--- src/rtl/display_pkg.sv ---
// Shared definitions for the display scan controller.
// Contents:
//   sel_e      - digit-slot FSM states (ones, tens, hundreds)
//   SEG_*      - active-low 7-segment patterns, bit order {g,f,e,d,c,b,a}
package display_pkg;

    typedef enum logic [1:0] {
        Sel0 = 2'd0,  // ones slot
        Sel1 = 2'd1,  // tens slot
        Sel2 = 2'd2   // hundreds slot
    } sel_e;

    localparam logic [6:0] SEG_BLANK = 7'b1111111;
    localparam logic [6:0] SEG_DASH  = 7'b0111111;

    localparam logic [6:0] SEG_0 = 7'b1000000;
    localparam logic [6:0] SEG_1 = 7'b1111001;
    localparam logic [6:0] SEG_2 = 7'b0100100;
    localparam logic [6:0] SEG_3 = 7'b0110000;
    localparam logic [6:0] SEG_4 = 7'b0011001;
    localparam logic [6:0] SEG_5 = 7'b0010010;
    localparam logic [6:0] SEG_6 = 7'b0000010;
    localparam logic [6:0] SEG_7 = 7'b1111000;
    localparam logic [6:0] SEG_8 = 7'b0000000;
    localparam logic [6:0] SEG_9 = 7'b0010000;

endpackage

--- src/rtl/seg7_decode.sv ---
// Combinational BCD to 7-segment decoder.
// Ports:
//   code_i  in  4  digit code; 0-9 decode normally, 10-15 show a dash
//   seg_o   out 7  active-low segments {g,f,e,d,c,b,a}
module seg7_decode
    import display_pkg::*;
(
    input  logic [3:0] code_i,
    output logic [6:0] seg_o
);

    always_comb begin
        seg_o = SEG_DASH;
        case (code_i)
            4'd0:    seg_o = SEG_0;
            4'd1:    seg_o = SEG_1;
            4'd2:    seg_o = SEG_2;
            4'd3:    seg_o = SEG_3;
            4'd4:    seg_o = SEG_4;
            4'd5:    seg_o = SEG_5;
            4'd6:    seg_o = SEG_6;
            4'd7:    seg_o = SEG_7;
            4'd8:    seg_o = SEG_8;
            4'd9:    seg_o = SEG_9;
            // Out-of-range codes are an upstream error; show a dash.
            default: seg_o = SEG_DASH;
        endcase
    end

endmodule

--- src/rtl/display_scan_ctrl.sv ---
// Time-multiplexes three BCD digits onto a shared 7-segment bus with per-digit
// active-low anode enables. New digits are taken into a shadow copy only at the
// hundreds->ones frame boundary, so a frame never mixes old and new values.
// Ports:
//   clk, rst        clock, synchronous active-high reset
//   digit0..2       ones / tens / hundreds BCD input
//   blank_lz        1 = suppress leading zeros (judged on the shadow digits)
//   update_req      request to latch digit0..2, held until update_ack
//   update_ack      one-cycle pulse, high the cycle the new shadow takes effect
//   an[2:0]         anode enables, active-low, an[i] drives digit i
//   seg[6:0]        {g,f,e,d,c,b,a}, active-low
module display_scan_ctrl
    import display_pkg::*;
#(
    parameter int unsigned SCAN_DIV     = 50000,
    parameter int unsigned BLANK_CYCLES = 500
) (
    input  logic       clk,
    input  logic       rst,
    input  logic [3:0] digit0,
    input  logic [3:0] digit1,
    input  logic [3:0] digit2,
    input  logic       blank_lz,
    input  logic       update_req,
    output logic       update_ack,
    output logic [2:0] an,
    output logic [6:0] seg
);

    localparam int unsigned CntW = (SCAN_DIV > 1) ? $clog2(SCAN_DIV) : 1;

    logic [CntW-1:0] cnt_q, cnt_d;
    sel_e            state_q, state_d;
    logic [3:0]      sh0_q, sh0_d, sh1_q, sh1_d, sh2_q, sh2_d;
    logic            ack_q, ack_d;
    logic [2:0]      an_q, an_d;
    logic [6:0]      seg_q, seg_d;

    logic            wrap;
    logic            latch;
    logic [3:0]      cur_digit;
    logic [2:0]      slot_an;
    logic            lz_blank;
    logic [6:0]      dec_seg;

    seg7_decode u_dec (
        .code_i (cur_digit),
        .seg_o  (dec_seg)
    );

    always_comb begin
        wrap    = (cnt_q == CntW'(SCAN_DIV - 1));
        cnt_d   = wrap ? '0 : cnt_q + CntW'(1);
        state_d = state_q;
        if (wrap) begin
            case (state_q)
                Sel0:    state_d = Sel1;
                Sel1:    state_d = Sel2;
                default: state_d = Sel0;
            endcase
        end

        // Shadow only changes on the frame wrap, keeping each frame consistent.
        latch = wrap && (state_q == Sel2) && update_req;
        sh0_d = latch ? digit0 : sh0_q;
        sh1_d = latch ? digit1 : sh1_q;
        sh2_d = latch ? digit2 : sh2_q;
        ack_d = latch;

        case (state_q)
            Sel0: begin
                cur_digit = sh0_q;
                slot_an   = 3'b110;
                lz_blank  = 1'b0;
            end
            Sel1: begin
                cur_digit = sh1_q;
                slot_an   = 3'b101;
                lz_blank  = blank_lz && (sh1_q == 4'd0) && (sh2_q == 4'd0);
            end
            default: begin
                cur_digit = sh2_q;
                slot_an   = 3'b011;
                lz_blank  = blank_lz && (sh2_q == 4'd0);
            end
        endcase

        // Anti-ghosting gap at slot start, or a suppressed leading zero.
        if ((cnt_q < CntW'(BLANK_CYCLES)) || lz_blank) begin
            an_d  = 3'b111;
            seg_d = SEG_BLANK;
        end else begin
            an_d  = slot_an;
            seg_d = dec_seg;
        end
    end

    always_ff @(posedge clk) begin
        if (rst) begin
            cnt_q   <= '0;
            state_q <= Sel0;
            sh0_q   <= 4'd0;
            sh1_q   <= 4'd0;
            sh2_q   <= 4'd0;
            ack_q   <= 1'b0;
            an_q    <= 3'b111;
            seg_q   <= SEG_BLANK;
        end else begin
            cnt_q   <= cnt_d;
            state_q <= state_d;
            sh0_q   <= sh0_d;
            sh1_q   <= sh1_d;
            sh2_q   <= sh2_d;
            ack_q   <= ack_d;
            an_q    <= an_d;
            seg_q   <= seg_d;
        end
    end

    assign update_ack = ack_q;
    assign an         = an_q;
    assign seg        = seg_q;

endmodule

--- config.mk ---
export PLATFORM = asap7
export DESIGN_NAME = display_scan_ctrl
export DESIGN_NICKNAME = d
export VERILOG_FILES = /design/src/rtl/display_pkg.sv /design/src/rtl/seg7_decode.sv /design/src/rtl/display_scan_ctrl.sv
export SDC_FILE = /design/constraint.sdc
export NUM_CORES = 1
export LEC_CHECK = 0
export BUFFER_PORTS_ARGS = -buffer_cell BUFx2_ASAP7_75t_R
export CORE_MARGIN = 2
export CORE_UTILIZATION = 40
export CORNER = TC
export DETAILED_ROUTE_END_ITERATION = 8
export GPL_ROUTABILITY_DRIVEN = 0
export GPL_TIMING_DRIVEN = 1
export PLACE_DENSITY = 0.62
export SYNTH_ARGS = -nofsm -noshare
export SYNTH_HDL_FRONTEND = slang
export SYNTH_SLANG_ARGS = --single-unit
--- constraint.sdc ---
# times in ps, capacitances in fF
create_clock -name clk -period 880 [get_ports clk]
set_clock_uncertainty 5 [all_clocks]
set_input_delay 0 -clock clk [delete_from_list [all_inputs] [get_ports clk]]
set_output_delay 0 -clock clk [all_outputs]
set_load 10 [all_outputs]
--- asap7_excerpts/config.mk ---
# Excerpt of asap7/config.mk
# A value set with ?= is a default, which the design's own settings replace.
export DONT_USE_CELLS          = *x1p*_ASAP7* *xp*_ASAP7*
export DONT_USE_CELLS          += SDF* ICG*
export PLACE_DENSITY ?= 0.60
export MIN_ROUTING_LAYER       ?= M2
export MIN_CLK_ROUTING_LAYER   ?= M4
export MAX_ROUTING_LAYER       ?= M7
--- asap7_excerpts/tech.lef ---
# Excerpt of asap7/lef/asap7_tech_1x_201209.lef
LAYER M1
  TYPE ROUTING ;
  DIRECTION VERTICAL ;
  PITCH 0.036 ;
  WIDTH 0.018 ;
END M1
LAYER M2
  TYPE ROUTING ;
  DIRECTION HORIZONTAL ;
  WIDTH 0.018 ;
  PITCH 0.045 0.036 ;
END M2
LAYER M3
  TYPE ROUTING ;
  DIRECTION VERTICAL ;
  PITCH 0.036 ;
  WIDTH 0.018 ;
END M3
LAYER M4
  TYPE ROUTING ;
  DIRECTION HORIZONTAL ;
  PITCH 0.048 ;
  WIDTH 0.024 ;
END M4
LAYER M5
  TYPE ROUTING ;
  DIRECTION VERTICAL ;
  PITCH 0.048 ;
  WIDTH 0.024 ;
END M5
LAYER M6
  TYPE ROUTING ;
  DIRECTION HORIZONTAL ;
  PITCH 0.064 ;
  WIDTH 0.032 ;
END M6
LAYER M7
  TYPE ROUTING ;
  DIRECTION VERTICAL ;
  PITCH 0.064 ;
  WIDTH 0.032 ;
  TYPE ROUTING ;
  DIRECTION VERTICAL ;
END M7
# Excerpt of asap7/lef/asap7sc7p5t_28_R_1x_220121a.lef
SITE asap7sc7p5t
  CLASS CORE ;
  SIZE 0.054 BY 0.270 ;
END asap7sc7p5t
--- asap7_excerpts/setRC.tcl ---
# Excerpt of asap7/setRC.tcl
# kohm/um and fF/um, for estimates until the routed wires are extracted.
set_layer_rc -layer M2 -resistance 4.62311E-02 -capacitance 1.84542E-01
set_layer_rc -layer M3 -resistance 3.63251E-02 -capacitance 1.53955E-01
set_layer_rc -layer M4 -resistance 2.03083E-02 -capacitance 1.89434E-01
set_layer_rc -layer M5 -resistance 1.93005E-02 -capacitance 1.71593E-01
set_layer_rc -layer M6 -resistance 1.18619E-02 -capacitance 1.76146E-01
set_layer_rc -layer M7 -resistance 1.25311E-02 -capacitance 1.47030E-01
set_wire_rc -signal -resistance 3.23151E-02 -capacitance 1.73323E-01
set_wire_rc -clock -resistance 5.13971E-02 -capacitance 1.44549E-01
--- asap7_excerpts/cells.lib ---
/* An excerpt, not the whole library; the values are those that the flow read. It holds, for a
   selection of cell families, the type with the most instances after synthesis of run 1. It also
   covers part of the worst setup path after layout of run 1. Some of that path's arcs have their
   delay table, with only the index points near the path's slews and loads. Of an arc's conditions,
   only those that set its delay on the path are kept. Further tables are examples, with their first
   few index points only. All files have the units and conditions of the first. Other cells,
   attributes and tables are omitted. */
/* asap7/lib/NLDM/asap7sc7p5t_INVBUF_RVT_TT_nldm_220122.lib.gz */
library (asap7sc7p5t_INVBUF_RVT_TT_nldm_211120) {
  delay_model : table_lookup;
  capacitive_load_unit (1,ff);
  leakage_power_unit : "1pW";
  time_unit : "1ps";
  voltage_unit : "1V";
  nom_temperature : 25;
  nom_voltage : 0.7;
  operating_conditions (PVT_0P7V_25C) {
    process : 1;
    temperature : 25;
    voltage : 0.7;
  }
  lu_table_template (delay_template_7x7_x1) {
    variable_1 : input_net_transition;
    variable_2 : total_output_net_capacitance;
  }
  cell (BUFx2_ASAP7_75t_R) {
    area : 0.0729;
    pin (Y) {
      direction : output;
      function : "A";
      timing () {
        related_pin : "A";
        timing_sense : positive_unate;
        timing_type : combinational;
        cell_rise (delay_template_7x7_x1) {
          index_1 ("10, 20, 40");
          index_2 ("1.44, 2.88");
          values ( \
            "18.9382, 22.2233", \
            "22.2077, 25.515", \
            "27.6291, 31.04" \
          );
        }
      }
    }
    pin (A) {
      direction : input;
      capacitance : 0.534279;
      rise_capacitance : 0.534279;
      fall_capacitance : 0.53423;
    }
  }
  cell (INVx1_ASAP7_75t_R) {
    area : 0.04374;
    leakage_power () {
      value : 51.1588;
    }
    pin (Y) {
      direction : output;
      function : "!A";
    }
    pin (A) {
      direction : input;
      capacitance : 0.619928;
      rise_capacitance : 0.619928;
      fall_capacitance : 0.619647;
    }
  }
}
/* asap7/lib/NLDM/asap7sc7p5t_OA_RVT_TT_nldm_211120.lib.gz */
library (asap7sc7p5t_OA_RVT_TT_nldm_211120) {
  lu_table_template (delay_template_7x7_x1) {
    variable_1 : input_net_transition;
    variable_2 : total_output_net_capacitance;
  }
  cell (OA211x2_ASAP7_75t_R) {
    area : 0.11664;
    leakage_power () {
      value : 158.446;
    }
    pin (Y) {
      direction : output;
      function : "(A1 * B * C) + (A2 * B * C)";
      timing () {
        related_pin : "B";
        timing_sense : positive_unate;
        timing_type : combinational;
        when : "(A1 * !A2 * C)";
        cell_rise (delay_template_7x7_x1) {
          index_1 ("20, 40");
          index_2 ("1.44, 2.88, 5.76");
          values ( \
            "30.5514, 34.6914, 41.607", \
            "35.2752, 39.3389, 46.2939" \
          );
        }
      }
    }
    pin (A1) {
      direction : input;
      capacitance : 0.488092;
      rise_capacitance : 0.483123;
      fall_capacitance : 0.488092;
    }
    pin (A2) {
      direction : input;
      capacitance : 0.516908;
      rise_capacitance : 0.516651;
      fall_capacitance : 0.516908;
    }
    pin (B) {
      direction : input;
      capacitance : 0.393812;
      rise_capacitance : 0.393812;
      fall_capacitance : 0.387549;
    }
    pin (C) {
      direction : input;
      capacitance : 0.404454;
      rise_capacitance : 0.404454;
      fall_capacitance : 0.395856;
    }
  }
}
/* asap7/lib/NLDM/asap7sc7p5t_SEQ_RVT_TT_nldm_220123.lib */
library (asap7sc7p5t_SEQ_RVT_TT_nldm_220123) {
  lu_table_template (delay_template_7x7) {
    variable_1 : input_net_transition;
    variable_2 : total_output_net_capacitance;
  }
  power_lut_template (passive_power_template_7x1) {
    variable_1 : input_transition_time;
  }
  cell (DFFHQNx1_ASAP7_75t_R) {
    area : 0.2916;
    leakage_power () {
      value : 229.737;
    }
    pin (QN) {
      direction : output;
      function : "IQN";
      timing () {
        related_pin : "CLK";
        timing_sense : non_unate;
        timing_type : rising_edge;
        cell_fall (delay_template_7x7) {
          index_1 ("20, 40, 80");
          index_2 ("1.44, 2.88, 5.76, 11.52");
          values ( \
            "55.6394, 63.9543, 76.3841, 97.0178", \
            "61.2689, 69.5821, 82.014, 102.663", \
            "69.0054, 77.3232, 89.7627, 110.403" \
          );
        }
      }
    }
    pin (CLK) {
      direction : input;
      capacitance : 0.474736;
      rise_capacitance : 0.474467;
      fall_capacitance : 0.474736;
      internal_power () {
        when : "(!D * !QN)";
        fall_power (passive_power_template_7x1) {
          index_1 ("5, 10, 20");
          values ( \
            "0.573837, 0.570405, 0.564506" \
          );
        }
      }
    }
    pin (D) {
      direction : input;
      capacitance : 0.558822;
      rise_capacitance : 0.558822;
      fall_capacitance : 0.555706;
    }
    ff (IQN,IQNN) {
      clocked_on : "CLK";
      next_state : "!D";
    }
  }
}
/* asap7/lib/NLDM/asap7sc7p5t_SIMPLE_RVT_TT_nldm_211120.lib.gz */
library (asap7sc7p5t_SIMPLE_RVT_TT_nldm_211120) {
  lu_table_template (delay_template_7x7_x1) {
    variable_1 : input_net_transition;
    variable_2 : total_output_net_capacitance;
  }
  power_lut_template (power_template_7x7_x1) {
    variable_1 : input_transition_time;
    variable_2 : total_output_net_capacitance;
  }
  cell (NAND2x1_ASAP7_75t_R) {
    area : 0.08748;
    leakage_power () {
      value : 91.2355;
    }
    pin (Y) {
      direction : output;
      function : "(!A) + (!B)";
      timing () {
        related_pin : "B";
        timing_sense : negative_unate;
        timing_type : combinational;
        cell_rise (delay_template_7x7_x1) {
          index_1 ("160, 320");
          index_2 ("0.72, 1.44, 2.88");
          values ( \
            "33.4962, 42.2914, 56.0224", \
            "47.5216, 58.9688, 78.0247" \
          );
        }
      }
      internal_power () {
        related_pin : "B";
        rise_power (power_template_7x7_x1) {
          index_1 ("5, 10, 20");
          index_2 ("0.72, 1.44, 2.88");
          values ( \
            "0.193895, 0.201608, 0.207855", \
            "0.186267, 0.19231, 0.1993", \
            "0.178721, 0.183319, 0.190284" \
          );
        }
      }
    }
    pin (A) {
      direction : input;
      capacitance : 0.990183;
      rise_capacitance : 0.990183;
      fall_capacitance : 0.953971;
    }
    pin (B) {
      direction : input;
      capacitance : 0.990331;
      rise_capacitance : 0.988843;
      fall_capacitance : 0.990331;
    }
  }
  cell (OR2x2_ASAP7_75t_R) {
    area : 0.08748;
    pin (Y) {
      direction : output;
      function : "(A) + (B)";
      timing () {
        related_pin : "A";
        timing_sense : positive_unate;
        timing_type : combinational;
        cell_fall (delay_template_7x7_x1) {
          index_1 ("20, 40, 80, 160");
          index_2 ("1.44, 2.88");
          values ( \
            "27.2694, 30.695", \
            "31.9169, 35.3714", \
            "38.7276, 42.3863", \
            "48.0485, 51.9842" \
          );
        }
      }
    }
    pin (A) {
      direction : input;
      capacitance : 0.506717;
      rise_capacitance : 0.495458;
      fall_capacitance : 0.506717;
    }
    pin (B) {
      direction : input;
      capacitance : 0.520764;
      rise_capacitance : 0.520764;
      fall_capacitance : 0.519559;
    }
  }
  cell (OR5x1_ASAP7_75t_R) {
    area : 0.11664;
    pin (Y) {
      direction : output;
      function : "(A) + (B) + (C) + (D) + (E)";
      timing () {
        related_pin : "C";
        timing_sense : positive_unate;
        timing_type : combinational;
        cell_fall (delay_template_7x7_x1) {
          index_1 ("5, 10, 20");
          index_2 ("0.72, 1.44, 2.88");
          values ( \
            "43.0348, 47.5751, 54.8242", \
            "44.1317, 48.6544, 55.9246", \
            "46.1618, 50.6988, 57.9767" \
          );
        }
      }
      timing () {
        related_pin : "D";
        timing_sense : positive_unate;
        timing_type : combinational;
        cell_fall (delay_template_7x7_x1) {
          index_1 ("10, 20");
          index_2 ("11.52, 23.04");
          values ( \
            "90.048, 128.197", \
            "92.0576, 130.219" \
          );
        }
      }
    }
    pin (A) {
      direction : input;
      capacitance : 0.516661;
      rise_capacitance : 0.516661;
      fall_capacitance : 0.515297;
    }
    pin (B) {
      direction : input;
      capacitance : 0.469667;
      rise_capacitance : 0.458156;
      fall_capacitance : 0.469667;
    }
    pin (C) {
      direction : input;
      capacitance : 0.468006;
      rise_capacitance : 0.456165;
      fall_capacitance : 0.468006;
    }
    pin (D) {
      direction : input;
      capacitance : 0.468636;
      rise_capacitance : 0.457041;
      fall_capacitance : 0.468636;
    }
    pin (E) {
      direction : input;
      capacitance : 0.505944;
      rise_capacitance : 0.493509;
      fall_capacitance : 0.505944;
    }
  }
}
; ---- Word level (Yosys, flattened, before mapping)
; Memory sizes are Yosys's and may differ from the RTL's. A register that Yosys moved wholly into a read port is not among the register bits.
; Cells that the tools add are included.
[classes]
addsub = 1
n_lt_le_gt_ge = 1
n_eq_ne = 3
muxes = 4
reduce_logical = 11
[ops]
columns = operator, count
row1 = $add A16 B1 Y16 const B, 1
row2 = $eq A16 B16 Y1 const B, 1
row3 = $lt A16 B9 Y1 const B, 1
row4 = $logic_not A4 Y1, 2
row5 = $pmux W4 S2, 1
row6 = $pmux W3 S2, 1
row7 = $logic_and A1 B1 Y1, 5
row8 = $pmux W2 S2, 1
row9 = $reduce_or A2 Y1, 2
row10 = $eq A2 B1 Y1 const B, 1
row11 = $eq A2 B2 Y1 const B, 1
row12 = $logic_not A2 Y1, 1
row13 = $pmux W1 S2, 1
row14 = $logic_or A1 B1 Y1, 1
[totals]
ff_bits = 34
mem_bits_ro = 112
in_bits = 16
out_inout_bits = 11
elab_cells = 28
n_memories = 1
[memory_table]
columns = name, words, word_bits, read_ports, rd_ports_with_merged_regs, wr, line_no
row1 = (no name shown), 16, 7, 1, 1, 0, seg7_decode.sv:14  ; case (code_i)

; ---- Longest topological paths before layout
; Gate-level depths: netlist of run 1.
[depth]
ltp_word = 6
ltp_mapped = 7
ltp_nobuf = 5

; ---- Cells and area by module
; Synthesis of run 1 repeated with hierarchy kept, for this count alone.
[unflattened]
cells_unflattened = 236
hier_area_um2 = 29.802
[modules_own_cells]
columns = mod, n_inst, cells_per_inst, area_per_inst_um2, seq_area_each_um2
row1 = display_scan_ctrl, 1, 209, 27.338, 11.956
row2 = seg7_decode, 1, 27, 2.464, 0.000

; ---- Worst setup path after synthesis of run 1
; No wires, ideal clock.
[synth_timing]
path_type = reg2reg
from = register cnt_q[14]
to = register sh2_q[1]
setup_time_ps = 20.1
arrival_ps = 265.5
required_time_ps = 854.9
setup_slack_ps = 589.3
stages_incl_launch_ff = 8
path_buffers = 2
synth_period_minus_slack_ps = 290.7
cell_sequence = DFFHQNx1 > OR2x2 > OR5x1 > OR5x1 > BUFx6f > BUFx12f > NAND2x1 > OA211x2
[synth_via]
elab_chain_len = 3
[synth_lines]
columns = element, line_no
row1 = "start, declared", display_scan_ctrl.sv:32  ; logic [CntW-1:0] cnt_q, cnt_d;
row2 = "start signal, assigned", display_scan_ctrl.sv:109  ; cnt_q <= cnt_d;
row3 = $eq A16 B16 Y1, display_scan_ctrl.sv:52  ; wrap = (cnt_q == CntW'(SCAN_DIV - 1));
row4 = $logic_and A1 B1 Y1 (2 in series), display_scan_ctrl.sv:64  ; latch = wrap && (state_q == Sel2) && update_req;
row5 = "end signal, assigned", display_scan_ctrl.sv:104  ; sh2_q <= 4'd0;
row6 = "end signal, assigned", display_scan_ctrl.sv:113  ; sh2_q <= sh2_d;
row7 = "end, declared", display_scan_ctrl.sv:34  ; logic [3:0] sh0_q, sh0_d, sh1_q, sh1_d, sh2_q, sh2_d;
; Every way passes these cells.
; A chain may end at the register's enable or synchronous reset.

; ---- Worst setup path in the final report of run 1
[layout_timing]
from = register cnt_q[14]
to = register sh2_q[2]
; Same word-level chain as after synthesis.

; ---- Cells and area after synthesis of run 1, for the excerpt's cell types
[synth_cell_usage]
columns = cell, count, total_area_um2
row1 = DFFHQNx1, 41, 11.956
row2 = NAND2x1, 26, 2.274
row3 = INVx1, 20, 0.875
row4 = OA211x2, 15, 1.750
row5 = OR2x2, 10, 0.875
row6 = OR5x1, 6, 0.700
row7 = BUFx2, 4, 0.292
row8 = other types (23), 85, 8.981
row9 = total, 207, 27.702

; ---- Worst setup path after layout of run 1, arc by arc
; With extracted wires. A load is pins plus wire; the timer also models wire resistance, so a delay can differ from the table's value at that load.
[layout_launch]
path_type = reg2reg
launch_clock_arrival_ps = 51.4
[layout_path_arcs]
columns = cell, pins, edge_in_out, wire_delay_in_ps, input_transition_ps, output_load_fF, arc_delay_ps
row1 = DFFHQNx1, CLK -> QN, rise -> fall, 0.0, 32.4, 3.99, 72.1
row2 = OR2x2, A -> Y, fall -> fall, 0.2, 43.5, 1.31, 32.2
row3 = OR5x1, C -> Y, fall -> fall, 0.1, 11.4, 0.63, 43.8
row4 = OR5x1, D -> Y, fall -> fall, 0.1, 15.4, 20.41, 117.0
row5 = NAND2x1, B -> Y, fall -> rise, 4.8, 160.2, 0.70, 33.2
row6 = OA211x2, B -> Y, rise -> rise, 0.1, 35.8, 0.71, 32.2
row7 = BUFx2, A -> Y, rise -> rise, 0.1, 16.3, 0.67, 19.2
[layout_capture]
arrival_ps = 406.6
required_time_ps = 918.8
setup_slack_ps = 512.3

==> results of run 1 <==
-- worst min path at each step --
| stage | from | end | slack (ps) | depth (start not counted) |
|---|---|---|---|---|
| 4_1_cts | digit2[1] | sh2_q[1]$_SDFFE_PP0P_ | 0.05 | 4 |
| 6_report | blank_lz | seg[0]$_SDFF_PP1_ | 8 | 4 |
| 3_5_place_dp | rst | state_q[0]$_SDFFE_PP0P_ | 15 | 2 |
| 5_1_grt | blank_lz | seg[0]$_SDFF_PP1_ | 5 | 4 |
| 3_3_place_gp | rst | state_q[0]$_SDFFE_PP0P_ | 15 | 2 |
| 2_1_floorplan | rst | state_q[0]$_SDFFE_PP0P_ | -10 | 1 |
-- final cells by class --
cell class | count | area, sq um
fill | 364 | 32.8
multi-input combinational | 138 | 13.9
sequential | 41 | 12.0
timing repair buffer | 69 | 5.03
tap | 60 | 1.75
inverter | 20 | 0.875
clock buffer | 6 | 0.569
-- state kept, by name, indices dropped and copies added (netlist names) --
name,count
sh0_q,4
cnt_q,16
seg,7
state_q,2
an,3
sh1_q,4
update_ack,1
sh2_q,4
-- power groups by stage --
stage               registers, mW  clock network [mW]  logic [mW]
floorplan                  0.0580                   0     0.00145
global placement           0.0580                   0     0.00271
detailed placement         0.0580                   0     0.00274
CTS                        0.0555              0.0279     0.00487
global route               0.0555              0.0296     0.00555
finish                     0.0555              0.0272     0.00522
-- routing by layer --
layer / wire [um] / vias up
M1: - / 848
M2: 194 / 967
M3: 222 / 61
M4: 31 / 16
M5: 24 / 0
M6: 0 / 0
M7: 0 / -
-- cell families (layout without fill, tap and decap cells) --
logic type / count (synthesis) / count (layout) / share of synthesized area, %
simple gates: 93 / 93 / 30.9
flops: 41 / 41 / 43.2
compound gates: 39 / 39 / 15.9
buf+inv: 28 / 95 / 6.53
xor+xnor: 6 / 6 / 3.47
-- placed cells by master, fill, tap and decap left out, drive strengths merged --
cell type   n
AO221       1
AOI21       3
AO21       11
OA22        1
AND5        1
OA21        1
OR2        10
XNOR2       2
OAI21       5
OA211      15
AND3       14
AND2        7
INV        20
NAND2      26
OR5         6
AO211       1
XOR2        4
OR3        10
BUF        75
AND4        5
OR4         4
OAI22       1
DFFHQN     41
NOR2       10
-- cells in the mapped netlist --
library cell	n
AND2x2	7
AO221x1	1
BUFx6f	2
AOI21x1	3
BUFx12f	1
OR5x1	6
OR3x1	10
OR4x1	3
DFFHQNx1	41
AO211x2	1
OAI22x1	1
BUFx3	1
OA21x2	1
OR4x2	1
NAND2x1	26
OA22x2	1
AND4x1	4
AO21x1	11
BUFx2	4
OAI21x1	5
INVx1	20
AND4x2	1
XOR2x2	4
OA211x2	15
NOR2x2	1
NOR2x1	9
AND5x1	1
XNOR2x2	2
AND3x1	14
OR2x2	10
-- critical path, stage by stage (launching register included) --
cell and delay [ps]:
DFFHQNx1 72, OR2x2 32, OR5x1 44, OR5x1 117, NAND2x1 33, OA211x2 32
BUFx2 19
-- stage by stage --
step / util [%] / std cells / setup WS, ps / hold WS [ps]
floorplan: - / 207 / 589 / -10.3
global placement: 45.4 / 285 / 531 / 14.7
detailed placement: 45.4 / 285 / 527 / 14.7
CTS: 50.4 / 329 / 509 / 0.0528
global route: 51.0 / 334 / 498 / 4.51
finish: 51.0 / 334 / 512 / 7.66
-- what timing repair did --
action / in CTS / in global routing
gates resized for setup: 0 / 0
setup buffers: 0 / 0
hold endpoints to repair: 16 / 5
hold buffers: 38 / 5
==> reports/results.ini, run 1 <==
[status]
status = completed

[sta]
fmaxAchievable_mhz = 2720
rsz0062_at_grt = false
slew_viol_final = 0
worstMarginPinSlew_ps = 195
final_hold_viol_count = 0
maxSlewHeadroom_pct = 39.0
fin_tns_setup_ps = 0
finalCritPeriodShare_pct = 41.8
setup_viol = 0
fin_crit_ps = 368

[detailed_routing]
ant_nets = 0
wl_um = 472
drt-initial-drc-count = 50
drc = 0
num_vias = 1892
post_drt_wl_per_cell_um = 1.41
avgViaCountPerCell = 5.66
drtPass1Iterations = 4

[synthesis]
ys_types = 30
synth_area_leaders = DFFHQNx1 43%, NAND2x1 8.2%, OA211x2 6.3%
ys_seq_area_share_pct = 43.2
synth_top_area_cell = DFFHQNx1
syn_avg_cell_area_sq_um = 0.134
syn-num-nets = 223
yosysWarningCount = 1
netlist_area_sq_um = 27.7
synth-seq-cells = 41
syn_inst = 207
yosys.area.top_type_share_pct = 43.2

[floorplanning]
dieHeight_um = 12.3
core_sq_um = 66.9
pin_count = 27
core.rowCount = 30
die_x_um = 12.3
start_util_pct = 41.4
die-area_sq_um = 152

[setup_path]
worst_r2r_startpoint = cnt_q[14]$_SDFF_PP0_
worstSetupStartpointType = flip-flop
cp-endpoint = sh2_q[2]$_SDFFE_PP0P_
reg2reg_depth = 6
crit_required_ps = 919
critPathLaunch = cnt_q[14]$_SDFF_PP0_
timing.rr.end = sh2_q[2]$_SDFFE_PP0P_
r2r_slack_ps = 512
cp-end-kind = flip-flop
cp_data_arrival_time_ps = 407
cp_max_fo = 24
critPathKind = reg -> reg

[global_route]
grt-ovfl-total = 0
grt_pass1_wl_um = 810
grt_max_degree = 25
first_global_vias = 1858
grt_util_m2_pct = 8.37
m4_usage_pct = 1.58
grt_use_total_pct = 4.03
use_m3_pct = 8.01
grt.busiest_layer = M2

[placement]
dpl_cell_area_sq_um = 30.4
dp_hpwl_um = 336
port-buffer-count = 26

[flow_run]
cap_violations = 0

[finish]
area_growth_syn_to_layout_pct = 23.2
fin_area_sq_um = 34.1
final_nets = 291
drive_gt1_share_pct = 43.4
diodes = 0

[cts]
htree_levels = 2
cts_tree = built
clock_latency_ps = 54
root_buffer = BUFx2
cts_buffer_depth = 2
clkTransAtPathRegs_ps = 36
cts.sinks = 41
numCtsBuffers = 5

[power]
internal_power_uw = 69.1
p_clk_share_pct = 30.9
combPwrFrac_pct = 5.9
vdd_drop_max_mv = 0.517
powerDensity_mw_per_mm2 = 2580
sw_frac_of_total_pct = 21.5
power.switching_uw = 18.9
p_leak_nw = 33.0
pwr-share-seq_pct = 63.1
total_power_uw = 88.0

[worst_hold_path]
hold_class = in -> reg

Power figures use the tool's default switching activity.
==> run 2, diff against run 1 <==
Clock period 880 ps to 360 ps, I/O delays scaled along.
==> reports/results.ini, run 2 (synthesis results as in run 1) <==
[power]
vdd_drop_max_mv = 1.71  ; +230%
p_leak_nw = 33.9  ; +2.5%
powerDensity_mw_per_mm2 = 6340  ; +150%

[setup_path]
cp-end-kind = flip-flop
cp_slowest_cell = DFFHQNx1
cp_cell_sequence = OR2x2, OR5x1, OR5x1, BUFx3, NAND2x1, OA211x2, BUFx2
slowest_delay_ps = 74  ; -43 ps
crit_required_ps = 398  ; -521 ps
crit_buf_inv = 2  ; +1
worstSetupStartpointType = flip-flop
reg2reg_depth = 7  ; +1
cp_data_arrival_time_ps = 366  ; -41 ps
critPathKind = reg -> reg
cp_max_fo = 24  ; unchanged
cpMostUsedCell = OR5x1
timing.rr.end = sh1_q[2]$_SDFFE_PP0P_
cpLargestDelayFamily = simple AND/OR/NAND/NOR gates
r2r_slack_ps = 32  ; -480 ps
worst_r2r_startpoint = cnt_q[14]$_SDFF_PP0_

[finish]
final_cell_mix = 74 x BUFx2, 41 x DFFHQNx1, 26 x NAND2x1
largest_reg_flops = 16  ; unchanged
final_nets = 293  ; +0.69%
drive_gt1_share_pct = 44.0  ; +0.61 points
diodes = 0  ; unchanged
final_common_cell = BUFx2
area_growth_syn_to_layout_pct = 24.1
fin_util_pct = 51.4  ; +0.37 points
regMostFlops = cnt_q

[worst_hold_path]
hold_start = blank_lz
hold_depth = 4  ; unchanged
hold_class = in -> reg
worstHoldEndpoint = seg[0]$_SDFF_PP1_

[floorplanning]
die-area_sq_um = 152  ; unchanged
die_x_um = 12.3  ; unchanged
start_util_pct = 41.4  ; unchanged
core_sq_um = 66.9  ; unchanged
core.rowCount = 30  ; unchanged
dieHeight_um = 12.3  ; unchanged
pin_count = 27  ; unchanged

[sta]
fin_tns_setup_ps = 0  ; unchanged
slew_viol_final = 0  ; unchanged
fmaxAchievable_mhz = 3050  ; +12%
maxSlewHeadroom_pct = 65.6  ; +27 points
setup_viol = 0  ; unchanged
fin_crit_ps = 328  ; -40.0 ps
finalCritPeriodShare_pct = 91.0  ; +49 points
final_hold_viol_count = 0  ; unchanged
rsz0062_at_grt = false
worstMarginPinSlew_ps = 110  ; -85.2 ps

[detailed_routing]
num_vias = 1890  ; -0.11%
drt-initial-drc-count = 50  ; unchanged
drc = 0  ; unchanged
post_drt_wl_per_cell_um = 1.39  ; -1.9%
drtPass1Iterations = 2  ; -2
avgViaCountPerCell = 5.61  ; -0.99%
wl_um = 467  ; -1.1%
ant_nets = 0  ; unchanged

[cts]
clkTransAtPathRegs_ps = 37  ; about the same
clock_latency_ps = 54  ; about the same
numCtsBuffers = 5  ; unchanged
ctsHoldBuffers = 43  ; +13%
root_buffer = BUFx2
postCtsResizedCells = 0  ; unchanged
cts_buffer_depth = 2  ; unchanged
cts_tree = built
cts.sinks = 41  ; unchanged
postCtsSetupRepairBufs = 0  ; unchanged
htree_levels = 2  ; unchanged

[global_route]
grt-ovfl-total = 0  ; unchanged
grt_use_total_pct = 3.99  ; -0.045 points
grt_pass1_wl_um = 805  ; -0.62%
first_global_vias = 1872  ; +0.75%
grt_max_degree = 25  ; unchanged

[flow_run]
cap_violations = 0  ; unchanged

[placement]
dp_hpwl_um = 341  ; +1.5%
port-buffer-count = 26  ; unchanged

[status]
status = completed

==> run 2: cell types whose count changed in the layout (fill, tap and decap cells not counted), sizes merged <==
cell,previous run,this run
INV,20,21
BUF,75,77
==> run 2: metrics by stage <==
step	hold slack (ps)	power [mW]	worst slack [ps]	instance area (sq um)	cells
after floorplan	-10.3	0.145	69.3	27.7	207
after global placement	14.9	0.149	56.1	30.6	287
after detailed placement	14.7	0.149	55.9	30.6	287
after CTS	5.63	0.220	35.8	34.4	337
after global routing	7.07	0.223	19.9	34.4	337
final	8.01	0.218	32.3	34.4	337
==> run 2: worst max path at each step <==
stage	slack [ps]	cells past startpoint	start	endpoint
2_1_floorplan	69	7	cnt_q[14]$_SDFF_PP0_	sh2_q[1]$_SDFFE_PP0P_
3_3_place_gp	56	6	cnt_q[14]$_SDFF_PP0_	sh0_q[3]$_SDFFE_PP0P_
3_5_place_dp	56	6	cnt_q[14]$_SDFF_PP0_	sh2_q[2]$_SDFFE_PP0P_
4_1_cts	36	7	cnt_q[14]$_SDFF_PP0_	sh2_q[2]$_SDFFE_PP0P_
5_1_grt	20	7	cnt_q[14]$_SDFF_PP0_	sh2_q[2]$_SDFFE_PP0P_
6_report	32	7	cnt_q[14]$_SDFF_PP0_	sh1_q[2]$_SDFFE_PP0P_
==> run 2: tightest hold or removal path, stage by stage <==
cell and delay [ps]:
BUFx2 15, AND3x1 13, AO221x1 34, AO21x1 23
==> run 2: routing by layer <==
metal | wire, um | track usage (%) | share of wire [%]
M7 | 0 | 0 | 0
M3 | 214 | 7.41 | 46
M2 | 198 | 8.82 | 42
M5 | 26 | 2.00 | 5.6
M4 | 28 | 1.34 | 6.0
M6 | 0 | 0 | 0
==> run 2: final cells by class <==
cell class / instances / area (sq um)
clock buffers: 6 / 0.569
well taps: 60 / 1.75
multi-input cells: 138 / 13.9
flip-flops and latches: 41 / 12.0
repair buffers: 71 / 5.21
clock inverters: 1 / 0.0729
fillers: 385 / 32.6
inverters: 20 / 0.875
==> run 2: report_power, final <==
part | switching, mW | total (mW) | internal, mW
logic | 0.00404 | 0.0118 | 0.00773
clock network | 0.0433 | 0.0704 | 0.0270
registers | 0.00132 | 0.136 | 0.134
==> run 3, diff against run 2 <==
Settings changed: CORE_ASPECT_RATIO from default to 0.6.
==> reports/results.ini, run 3 (synthesis results as in run 1) <==
[finish]
seqCellArea_sq_um = 12.0  ; unchanged
diodes = 0  ; unchanged
drive_gt1_share_pct = 41.7  ; -2.3 points
largest_reg_flops = 16  ; unchanged
final_nets = 281  ; -4.1%
final_common_cell = BUFx2
regMostFlops = cnt_q
n_fill_cell = 349  ; -9.4%
final_cell_mix = 57 x BUFx2, 41 x DFFHQNx1, 26 x NAND2x1
area_growth_syn_to_layout_pct = 20.2
fin_cells = 312  ; -7.4%
multiInputGateArea_sq_um = 13.9  ; unchanged

[detailed_routing]
wl_um = 478  ; +2.4%
wl_m4_um = 31  ; +11%
drtPass1Iterations = 2  ; unchanged
drt-initial-drc-count = 34  ; -32%
avgViaCountPerCell = 5.94  ; +5.8%
ant_nets = 0  ; unchanged
post_drt_wl_per_cell_um = 1.53  ; +11%
top_layer_used = M5
drt-m2-wl_um = 262  ; +32%
drc = 0  ; unchanged
num_vias = 1852  ; -2.0%
m3WireLength_um = 173  ; -19%

[power]
sw_frac_of_total_pct = 21.6  ; -0.71 points
power.switching_uw = 50.2  ; +3.0%
internal_power_uw = 182  ; +7.3%
p_leak_nw = 32.6  ; -3.8%
powerDensity_mw_per_mm2 = 6960  ; +9.8%
p_clk_share_pct = 36.2  ; +3.9 points
pwr-share-seq_pct = 58.7  ; -3.6 points
vdd_drop_max_mv = 4.57  ; +170%
combPwrFrac_pct = 5.1  ; -0.3 points
total_power_uw = 232  ; +6.4%

[setup_path]
cp-end-kind = flip-flop
critPathKind = reg -> reg
timing.rr.end = sh2_q[0]$_SDFFE_PP0P_
cp_slowest_cell = DFFHQNx1
crit_buf_inv = 1  ; -1
cpMostUsedCell = OR5x1
slowest_delay_ps = 71  ; -3 ps
crit_required_ps = 400  ; about the same
worstSetupStartpointType = flip-flop
cp_max_fo = 24  ; unchanged
cpLargestDelayFamily = simple AND/OR/NAND/NOR gates
cp_data_arrival_time_ps = 344  ; -22 ps
cp_cell_sequence = OR2x2, OR5x1, OR5x1, BUFx3, NAND2x1, OA211x2
worst_r2r_startpoint = cnt_q[14]$_SDFF_PP0_
reg2reg_depth = 6  ; -1
r2r_slack_ps = 56  ; +24 ps

[worst_hold_path]
hold_depth = 5  ; +1
worstHoldEndpoint = state_q[0]$_SDFFE_PP0P_
hold_class = in -> reg
hold_start = rst

[sta]
worstMarginPinSlew_ps = 111  ; +1.22 ps
slew_viol_final = 0  ; unchanged
finalCritPeriodShare_pct = 84.5  ; -6.5 points
holdWs_ps = 0.865  ; -7.15 ps
fmaxAchievable_mhz = 3290  ; +7.7%
maxSlewHeadroom_pct = 65.2  ; -0.38 points
fin_tns_setup_ps = 0  ; unchanged
setup_viol = 0  ; unchanged
fin_crit_ps = 304  ; -23.6 ps
rsz0062_at_grt = false
final_hold_viol_count = 0  ; unchanged
worst_slack_ps = 55.8  ; +23.6 ps

[cts]
htree_levels = 2  ; unchanged
numCtsBuffers = 5  ; unchanged
clkTransAtPathRegs_ps = 23  ; -14 ps
root_buffer = BUFx4
clock_latency_ps = 56  ; +2 ps
cts.sinks = 41  ; unchanged
postCtsResizedCells = 0  ; unchanged
cts_buffer_depth = 2  ; unchanged
cts_tree = built

[floorplanning]
die-area_sq_um = 154  ; +1.4%
start_util_pct = 41.9  ; +0.54 points
dieHeight_um = 10.4  ; -15%
die_x_um = 14.7  ; +20%
core_sq_um = 66.1  ; -1.3%
pin_count = 27  ; unchanged
core.rowCount = 23  ; -23%

[global_route]
grt_use_total_pct = 3.81  ; -0.17 points
grt_pass1_wl_um = 775  ; -3.7%
first_global_vias = 1617  ; -14%
grt-ovfl-total = 0  ; unchanged
grt_max_degree = 25  ; unchanged

[status]
status = completed

[placement]
dp_hpwl_um = 359  ; +5.3%
post-place-ws_ps = 56.4  ; +0.496 ps
dp_cells = 273  ; -4.9%
port-buffer-count = 26  ; unchanged

[flow_run]
cap_violations = 0  ; unchanged

## run 3: changes by cell type in the layout (fill, tap and decap cells not counted), sizes merged
cell,previous run,this run
BUF,77,65
INV,21,22
## run 3: final cells by class
type | count | share of cell area [%]
clock buffer | 6 | 2.15
sequential | 41 | 35.9
inverter | 20 | 2.63
multi-input combinational | 138 | 41.9
clock inverter | 2 | 0.438
tap | 46 | 4.03
timing repair buffer | 59 | 13.0
## run 3: worst min-delay path, cell delays in order
cell and delay, ps:
BUFx2 13, BUFx2 20, BUFx2 20, AOI21x1 7
BUFx2 17
## run 3: power by group through the flow
stage	registers (mW)	clock network (mW)	logic, mW
6_report	0.136	0.0839	0.0118
2_1_floorplan	0.142	0	0.00353
3_5_place_dp	0.142	0	0.00664
3_3_place_gp	0.142	0	0.00674
4_1_cts	0.136	0.0852	0.0116
5_1_grt	0.136	0.0887	0.0124
## run 3: metal layers
| metal | global-route usage, % | vias up |
|---|---|---|
| M1 | - | 830 |
| M2 | 10.8 | 954 |
| M3 | 5.16 | 56 |
| M4 | 1.83 | 12 |
| M5 | 1.13 | 0 |
| M6 | 0 | 0 |
| M7 | 0 | - |
## run 3: repair_timing
item                                   in CTS  in global routing
setup buffers                               0                  0
endpoints found under the hold margin      14                  1
hold buffers                               30                  1
setup endpoints to repair                   0                  0
## run 3: stage by stage
stage | util (%) | instance area [sq um]
after floorplan | - | 27.7
after global placement | 45.7 | 30.2
after detailed placement | 45.7 | 30.2
after CTS | 50.3 | 33.2
after global routing | 50.4 | 33.3
final | 50.4 | 33.3
## run 3: worst max-delay path by stage
stage	startpoint	cells past startpoint	end	slack (ps)
after floorplan	cnt_q[14]$_SDFF_PP0_	7	sh2_q[1]$_SDFFE_PP0P_	69
after global placement	cnt_q[14]$_SDFF_PP0_	6	sh1_q[1]$_SDFFE_PP0P_	57
after detailed placement	cnt_q[14]$_SDFF_PP0_	6	sh2_q[2]$_SDFFE_PP0P_	56
after CTS	cnt_q[14]$_SDFF_PP0_	6	sh2_q[2]$_SDFFE_PP0P_	59
after global routing	cnt_q[14]$_SDFF_PP0_	6	sh2_q[0]$_SDFFE_PP0P_	47
final	cnt_q[14]$_SDFF_PP0_	6	sh2_q[0]$_SDFFE_PP0P_	56
